===== src/rtl/dec_unit.sv =====
// Loadable down-counting decrementer with valid/ready load and a one-cycle done pulse.
// Optional feature: define AUTO_RELOAD_EN to reload the last start value at terminal count.
module dec_unit #(
   parameter int DATAWIDTH = 8
) (
   input  logic                 Clk,
   input  logic                 Rst,
   input  logic [DATAWIDTH-1:0] a,
   input  logic                 a_valid,
   output logic                 a_ready,
   input  logic                 en,
   input  logic                 abort,
   output logic [DATAWIDTH-1:0] d,
   output logic                 zero,
   output logic                 done
);

   typedef enum logic {
      IDLE = 1'b0,
      RUN  = 1'b1
   } state_t;

   localparam logic [DATAWIDTH-1:0] ONE = DATAWIDTH'(1);

   state_t               state, state_nxt;
   logic [DATAWIDTH-1:0] d_nxt;
   logic                 done_nxt;

`ifdef AUTO_RELOAD_EN
   logic [DATAWIDTH-1:0] reload, reload_nxt;
`endif

   // NOTE: state is updated with non-blocking assignments so every register samples
   // the same pre-edge values regardless of statement order.
   always_ff @(posedge Clk) begin
      if (Rst) begin
         state  <= IDLE;
         d      <= '0;
         done   <= 1'b0;
`ifdef AUTO_RELOAD_EN
         reload <= '0;
`endif
      end else begin
         state  <= state_nxt;
         d      <= d_nxt;
         done   <= done_nxt;
`ifdef AUTO_RELOAD_EN
         reload <= reload_nxt;
`endif
      end
   end

   // NOTE: every signal gets a default before the branches, so no path leaves a
   // value unassigned and no latch is inferred.
   always_comb begin
      state_nxt  = state;
      d_nxt      = d;
      done_nxt   = 1'b0;
`ifdef AUTO_RELOAD_EN
      reload_nxt = reload;
`endif
      if (abort) begin
         // abort wins over load and over the terminal step, so it never pulses done
         state_nxt = IDLE;
         d_nxt     = '0;
      end else begin
         unique case (state)
            IDLE: begin
               if (a_valid) begin
`ifdef AUTO_RELOAD_EN
                  reload_nxt = a;
`endif
                  if (a != '0) begin
                     d_nxt     = a;
                     state_nxt = RUN;
                  end else begin
                     d_nxt    = '0;
                     done_nxt = 1'b1;
                  end
               end
            end
            RUN: begin
               if (en) begin
                  // terminal detection at 1 (or below) keeps the count from wrapping
                  if (d <= ONE) begin
                     done_nxt = 1'b1;
`ifdef AUTO_RELOAD_EN
                     d_nxt     = reload;
                     state_nxt = RUN;
`else
                     d_nxt     = '0;
                     state_nxt = IDLE;
`endif
                  end else begin
                     d_nxt = d - ONE;
                  end
               end
            end
            default: begin
               state_nxt = IDLE;
               d_nxt     = '0;
            end
         endcase
      end
   end

   always_comb begin
      a_ready = (state == IDLE) && !Rst;
      zero    = (d == '0);
   end

endmodule

===== config.mk =====
export PLATFORM = asap7
export DESIGN_NAME = dec_unit
export DESIGN_NICKNAME = d
export VERILOG_FILES = /design/src/rtl/dec_unit.sv
export SDC_FILE = /design/constraint.sdc
export NUM_CORES = 1
export LEC_CHECK = 0
export BUFFER_PORTS_ARGS = -buffer_cell BUFx2_ASAP7_75t_R
export CAP_MARGIN = 20
export CORE_MARGIN = 2
export CORE_UTILIZATION = 30
export CORNER = BC
export DETAILED_ROUTE_END_ITERATION = 7
export MAX_ROUTING_LAYER = M5
export PLACE_DENSITY = 0.57
export SLEW_MARGIN = 20
export SYNTH_ARGS = -nofsm -noshare
export SYNTH_HDL_FRONTEND = slang
export SYNTH_SLANG_ARGS = --single-unit

===== constraint.sdc =====
# times in ps, capacitances in fF
create_clock -name Clk -period 190 [get_ports Clk]
set_input_delay 9.5 -clock Clk [delete_from_list [all_inputs] [get_ports Clk]]
set_output_delay 9.5 -clock Clk [all_outputs]
set_load 0.5 [all_outputs]

* Word level (Yosys, flattened, before mapping)
Cells that the tools add are included.
** Storage, ports and cells
- Output and inout bits :: 11
- Input bits :: 13
- Word-level logic and storage cells :: 29
- Bits in registers :: 10
** Operators by class
- Bitwise gates (word level) :: 1
- Multiplexer cells :: 15
- Reductions and logical operators :: 6
- Magnitude comparators :: 1
- Equal/unequal tests :: 2
- Add/sub/neg operators :: 1
** Operators by type and width (count)
- $mux W8 :: 4
- $pmux W8 S2 :: 1
- $le A8 B1 Y1 const B :: 1
- $logic_not A8 Y1 :: 1
- $mux W1 :: 8
- $reduce_bool A8 Y1 :: 1
- $sub A8 B1 Y8 const B :: 1
- $ne A2 B2 Y1 const B :: 2
- $pmux W1 S2 :: 2
- $reduce_and A2 Y1 :: 1
- $reduce_or A2 Y1 :: 1
- $logic_and A1 B1 Y1 :: 1
- $logic_not A1 Y1 :: 1
- $not A1 Y1 :: 1

* Logic depth before layout (Yosys ltp)
Gate-level depths: netlist of the first run.
- Word-level depth :: 4
- Gate-level depth with buffers :: 6
- Mapped depth without buffers :: 4

* Worst setup path after synthesis of the first run
Ideal clock, no wire load.
- Path type :: reg2reg
- Start point :: reg d[0]
- End point :: reg d[4]
- Setup slack :: 23.8 ps
- Data arrival time :: 156.1 ps
- Library setup time :: 10.1 ps
- Period minus slack after synthesis :: 166.2 ps
- Data required time :: 179.9 ps
- Path buffers :: 1
- Stages on the path, launching flop included :: 6
- Path through :: DFFHQNx1 -> BUFx6f -> AND4x2 -> XNOR2x2 -> AO32x1 -> OA211x2
** Between the ends
- Longest elaborated chain between the ends :: 4
- Elaborated cells between the ends (all ways) :: 5
- Those cells by class :: add/sub (1); order compare (1); mux (3)
** RTL lines
- start: declaration :: RTL line 13 : output logic [DATAWIDTH-1:0] d,
- start signal: assignment :: RTL line 45 : d <= d_nxt;
- $sub A8 B1 Y8 or $le A8 B1 Y1 (tied branches) :: RTL line 95, 85
- $mux W8 (*) :: RTL line 85 : if (d <= ONE) begin
- $mux W8 (*) :: RTL line 83 : if (en) begin
- $pmux W8 S2 (*) :: RTL line 67 : unique case (state)
Mark *: on every way between the ends. The rest lies on a longest branch, timed or not. The select of a mux whose other input is x is not followed.
A chain may end at the register's enable or synchronous reset.

* Final worst setup path of the first run
- Start point :: reg d[2]
- End point :: out zero
** Between the ends
- Longest elaborated chain between the ends :: 1
** RTL lines
- $logic_not A8 Y1 :: RTL line 109 : zero = (d == '0);
- end: declaration :: RTL line 14 : output logic zero,
Every way passes these cells.

==> results of run 1 <==
-- cells in the final DEF, fill, tap and decap left out, types with 3 or more instances in the layout --
cell type / count
AND3x1: 3
AO21x1: 5
AOI221x1: 3
BUFx2: 26
BUFx3: 5
DFFHQNx1: 10
INVx1: 11
NAND2x1: 8
OA211x2: 5
OA21x2: 3
OAI21x1: 6
OAI22x1: 3
OR2x2: 5
-- per-stage QoR --
stage,instances,hold WS [ps],util [%]
after floorplan,81,20.21,-
after global placement,146,33.39,41.89
after detailed placement,146,33.45,41.89
after CTS,149,0.3741,42.59
after global routing,149,0.1194,42.59
final,149,0.7379,42.59
-- cell families (layout without fill, tap and decap cells) --
| group | after synthesis | count (layout) | synth area share (%) |
|---|---|---|---|
| xor+xnor | 1 | 1 | 1.597 |
| compound gates | 30 | 30 | 36.72 |
| simple gates | 26 | 26 | 24.09 |
| buf+inv | 14 | 42 | 8.563 |
| flops | 10 | 10 | 29.03 |
-- state kept, by name (all words and copies together) (netlist names) --
register,flops
d,8
state,1
done,1
-- per-layer routing --
layer  wire, um  track usage [%]
M6            0                -
M3          111            5.921
M4           20            1.163
M5           20            2.492
M7            0                -
M2           99            6.972
-- worst max-delay path by stage --
stage	end	slack (ps)	cells past startpoint
floorplan	d[4]$_SDFFE_PP0P_	24	5
global placement	d[4]$_SDFFE_PP0P_	24	4
detailed placement	d[4]$_SDFFE_PP0P_	21	4
CTS	zero	23	3
global route	zero	19	3
finish	zero	23	3
-- final cells by class --
type                    count  area [sq um]  area share, %
inverters                  11        0.4811          3.654
well taps                  40         1.166          8.859
multi-input cells          57         6.269          47.62
clock buffers               3        0.2187          1.661
repair buffers             28         2.114          16.06
flip-flops and latches     10         2.916          22.15
-- worst max-delay path: cells and delay by family (launching register included) --
family	cells	cell delay, ps
DFF	1	50
buffers and inverters	1	13
and+or+nand+nor	2	65
-- power groups by stage --
stage	clock (mW)	combinational, mW	sequential, mW
global route	0.0519	0.0750	0.0889
global placement	0	0.0718	0.0910
floorplan	0	0.0519	0.0915
detailed placement	0	0.0718	0.0912
CTS	0.0491	0.0719	0.0886
finish	0.0487	0.0714	0.0886
==> flow_metrics.py, run 1 <==
metrics = {
    "outcome": {
        "status": "finished, final reports clean",
    },
    "cts": {
        "clock-root-buffer": "BUFx2",
        "clk_pin_slew_worst_paths_ps": 14,
        "numCtsBuffers": 3,
        "htreeDepth": 1,
        "clock-sinks": 10,
        "clock_latency_ps": 29,
        "ctsResizeCount": 0,
        "cts_setup_buffers": 0,
        "cts_tree": "built",
        "hold_buffers": 0,
        "cts_buffer_depth": 2,
    },
    "pwr": {
        "combPwrFrac_pct": 34.2,
        "power.switching_uw": 67.08,
        "intPower_uw": 141.7,
        "clockPowerShare_pct": 23.3,
        "swShare_pct": 32.13,
        "p_total_uw": 208.8,
        "ir_worst_vdd_mv": 4.678,
        "seqPwrFrac_pct": 42.4,
        "p_leak_nw": 7.688,
        "powerDensity_nw_per_um2": 15860,
    },
    "logic_synthesis": {
        "synth.most_common_cell": "INVx1",
        "syn_nets": 94,
        "synth_top_area_share_pct": 29.03,
        "synth_cells": 81,
        "avgSynthCellArea_sq_um": 0.1240,
        "yosys_register_bits": 10,
        "synthArstFlopShare_pct": 0,
        "ys.flop_type": "DFFHQNx1",
        "synth_commonest_cells": "INVx1, DFFHQNx1, NAND2x1",
        "yosys-top-cells-area": "DFFHQNx1, NAND2x1, OAI21x1",
        "yosysTopAreaCell": "DFFHQNx1",
        "netlist_area_sq_um": 10.05,
        "ys_types": 25,
        "ys.warnings.count": 1,
        "yosysSeqAreaShare_pct": 29.03,
    },
    "global_route": {
        "grt.overflow.total": 0,
        "grt_pass1_wl_um": 411,
        "grt_max_degree": 13,
        "grt_pass1_vias": 874,
        "grt_use_total_pct": 4.362,
    },
    "timing": {
        "drv_slew": 0,
        "skew_ps": 1.353,
        "fmax_mhz": 5996,
        "relSlewSlack_pct": 76.02,
        "grt_setup_unrepaired": "false",
        "tightestPinTransition_ps": 76.73,
        "tns_ps": 0,
        "fin_ws_ps": 23.22,
        "layout_min_cycle_time_ps": 166.8,
        "hold_viol": 0,
        "timing.final.crit_share_pct": 87.78,
        "setup_viol": 0,
    },
    "place": {
        "place.gp.congestion": 0.5342,
        "placed_area_sq_um": 12.95,
        "pre_cts_slack_ps": 21.47,
        "port_buffers": 23,
        "hpwl_um": 213.1,
    },
    "critical_path": {
        "r2r_slack_ps": 27,
        "slowest_stage": "DFFHQNx1",
        "critical_path.endpoint_type": "output pin",
        "cp.arrival_ps": 157,
        "rr_startpoint": "d[2]$_SDFFE_PP0P_",
        "ff2ff_path_depth": 4,
        "critPathMaxFanout": 5,
        "path_class": "flop to output pin",
        "r2r-end": "d[4]$_SDFFE_PP0P_",
        "cp_common_cell": "AND4x2",
        "path_cells": "AND4x2, AND4x2, BUFx2",
        "cpPeakStageDelay_ps": 50,
        "cp_data_required_time_ps": 181,
        "start_kind": "flop",
        "cp-startpoint": "d[2]$_SDFFE_PP0P_",
    },
    "final_layout": {
        "drive_gt1_share_pct": 44.95,
        "syn_to_final_growth_pct": 31.05,
        "fin_area_sq_um": 13.17,
        "fillers": 176,
        "final_nets": 124,
        "diodes": 0,
    },
    "floorplan": {
        "chipHeight_um": 9.786,
        "rows": 20,
        "io_pins": 24,
        "start_util_pct": 32.50,
        "fp.dieArea_sq_um": 95.77,
        "fp.coreArea_sq_um": 30.91,
        "die_w_um": 9.786,
    },
    "detailed_routing": {
        "viasPerCell": 5.691,
        "vias": 848,
        "ant_nets": 0,
        "wl_um": 252,
        "dr.pass1.iters": 3,
        "remaining_drc_errors": 0,
        "drtIter0Drc": 15,
        "avgRoutedWirePerCell_um": 1.691,
    },
    "worst_hold_path": {
        "hold_end": "d[7]$_SDFFE_PP0P_",
        "hold_class": "input pin to flop",
        "min_from": "a[7]",
        "holdPathStages": 2,
    },
    "run": {
        "maxCapViolations": 0,
    },
}
No activity file was read; power rests on OpenSTA's default activity.
==> run 2: changes to the inputs <==
--- a/config.mk
+++ b/config.mk
@@ -8,4 +8,5 @@
 export BUFFER_PORTS_ARGS = -buffer_cell BUFx2_ASAP7_75t_R
 export CAP_MARGIN = 20
+export CORE_ASPECT_RATIO = 0.8
 export CORE_MARGIN = 2
 export CORE_UTILIZATION = 30
==> constraint.sdc (replaced) <==
# times in ps, capacitances in fF
create_clock -name Clk -period 190 [get_ports Clk]
set_input_delay 38 -clock Clk [delete_from_list [all_inputs] [get_ports Clk]]
set_output_delay 38 -clock Clk [all_outputs]
set_load 0.5 [all_outputs]
==> run 2 against run 1 <==
First-iteration DRC count decreased by 53%. Power increased by 0.45%. Hold slack better by 29 ps. Clock skew is 0.10 ps higher. Cell area increased by 0.44%. Wire length grew 2.0%. Clock-buffer cell count is the same. Setup slack worse by 16 ps. Die area up 0.30%. Maximum frequency fell by 8.8%. Flip-flop and latch count stayed put.
==> flow_metrics.py, run 2 (synthesized netlist as in run 1, its figures left out) <==
metrics = {
    "final_layout": {
        "fin_area_sq_um": 13.22,
        "most-common-layout-cells": "BUFx2, INVx1, DFFHQNx1, NAND2x1, BUFx3",
        "final_cells": 147,
        "diodes": 0,
        "fin_util_pct": 42.70,
        "final_nets": 126,
        "fillers": 174,
        "biggestRegsByFlops": "d: 8 flops, done: 1 flops, state: 1 flops",
        "largest_reg_flops": 8,
        "top_register": "d",
        "syn_to_final_growth_pct": 31.64,
        "layout_commonest_cell": "BUFx2",
        "drive_gt1_share_pct": 45.95,
    },
    "pwr": {
        "ir_worst_vdd_mv": 2.695,
        "powerDensity_nw_per_um2": 15860,
        "p_leak_nw": 7.947,
        "p_total_uw": 209.7,
    },
    "timing": {
        "layout_min_cycle_time_ps": 182.8,
        "whs_ps": 29.29,
        "tightestPinTransition_ps": 76.92,
        "tns_ps": 0,
        "timing.final.crit_share_pct": 96.21,
        "grt_setup_unrepaired": "false",
        "relSlewSlack_pct": 75.96,
        "skew_ps": 1.456,
        "drv_slew": 0,
        "fin_ws_ps": 7.204,
        "setup_viol": 0,
        "fmax_mhz": 5471,
        "hold_viol": 0,
    },
    "detailed_routing": {
        "highest_layer": "M5",
        "viasPerCell": 5.905,
        "ant_nets": 0,
        "drtIter0Drc": 7,
        "wl_um": 257,
        "wl_m2_um": 103,
        "avgRoutedWirePerCell_um": 1.748,
        "dr.pass1.iters": 2,
        "wl_m3_um": 105,
        "remaining_drc_errors": 0,
        "wl_m4_um": 33,
        "vias": 868,
    },
    "critical_path": {
        "ff2ff_path_depth": 5,
        "cp_data_required_time_ps": 152,
        "critPathMaxFanout": 5,
        "path_class": "flop to output pin",
        "cp.arrival_ps": 145,
        "critical_path.endpoint_type": "output pin",
        "start_kind": "flop",
    },
    "cts": {
        "clk_pin_slew_worst_paths_ps": 14,
        "clock-root-buffer": "BUFx2",
        "numCtsBuffers": 3,
        "clock_latency_ps": 29,
        "htreeDepth": 1,
        "clock-sinks": 10,
        "cts_buffer_depth": 2,
        "cts_tree": "built",
        "ctsResizeCount": 0,
    },
    "worst_hold_path": {
        "hold_class": "input pin to flop",
        "holdPathStages": 2,
    },
    "floorplan": {
        "rows": 18,
        "start_util_pct": 32.44,
        "die_w_um": 10.47,
        "fp.dieArea_sq_um": 96.05,
        "fp.coreArea_sq_um": 30.97,
        "chipHeight_um": 9.175,
        "io_pins": 24,
    },
    "outcome": {
        "status": "finished, final reports clean",
    },
    "global_route": {
        "grt_use_total_pct": 4.508,
        "grt.overflow.total": 0,
        "grt_pass1_wl_um": 417,
        "grt_pass1_vias": 903,
        "grt_max_degree": 13,
    },
    "place": {
        "hpwl_um": 208.5,
        "port_buffers": 23,
        "pre_cts_slack_ps": 22.42,
        "dpl.cell_count": 141,
        "place.gp.congestion": 0.5516,
        "placed_area_sq_um": 12.74,
    },
    "run": {
        "maxCapViolations": 0,
    },
}
==> run 2: cell types whose count changed in the layout (fill, tap and decap cells not counted), sizes merged <==
cell  before  now
BUF       31   33
==> run 2: timing repair <==
| item | 4_1_cts | 5_1_grt |
|---|---|---|
| setup buffers | 3 | 0 |
| setup endpoints to repair | 1 | 0 |
| hold buffers | 0 | 0 |
==> run 2: final timing paths <==
path,slack (ps),startpoint,to
setup / recovery,7,d[3]$_SDFFE_PP0P_,zero
setup reg to reg,32,d[3]$_SDFFE_PP0P_,d[3]$_SDFFE_PP0P_
hold / removal,29,a[7],d[7]$_SDFFE_PP0P_
hold reg to reg,49,d[5]$_SDFFE_PP0P_,d[5]$_SDFFE_PP0P_
==> run 2: critical path, cell delays in order (launching register included) <==
cell      delay (ps)
DFFHQNx1          41
AND4x2            35
AND4x2            26
BUFx2             13
==> run 2: routing by layer <==
layer | vias to the layer above | GRT usage, %
M7 | - | -
M6 | 0 | -
M5 | 0 | 1.650
M4 | 15 | 2.803
M3 | 43 | 5.862
M2 | 454 | 6.872
M1 | 356 | -
==> run 2: final cells by class <==
class	count	area [sq um]	area share (%)
multi-input cells	57	6.269	47.41
flip-flops and latches	10	2.916	22.05
repair buffers	30	2.289	17.31
well taps	36	1.050	7.938
inverters	11	0.4811	3.638
clock buffers	3	0.2187	1.654
==> run 2: where the power goes <==
part           internal [mW]  leakage [nW]  switching [mW]
Combinational         0.0369          6.18          0.0365
Clock                 0.0213         0.130          0.0271
Sequential            0.0844          1.63         0.00344
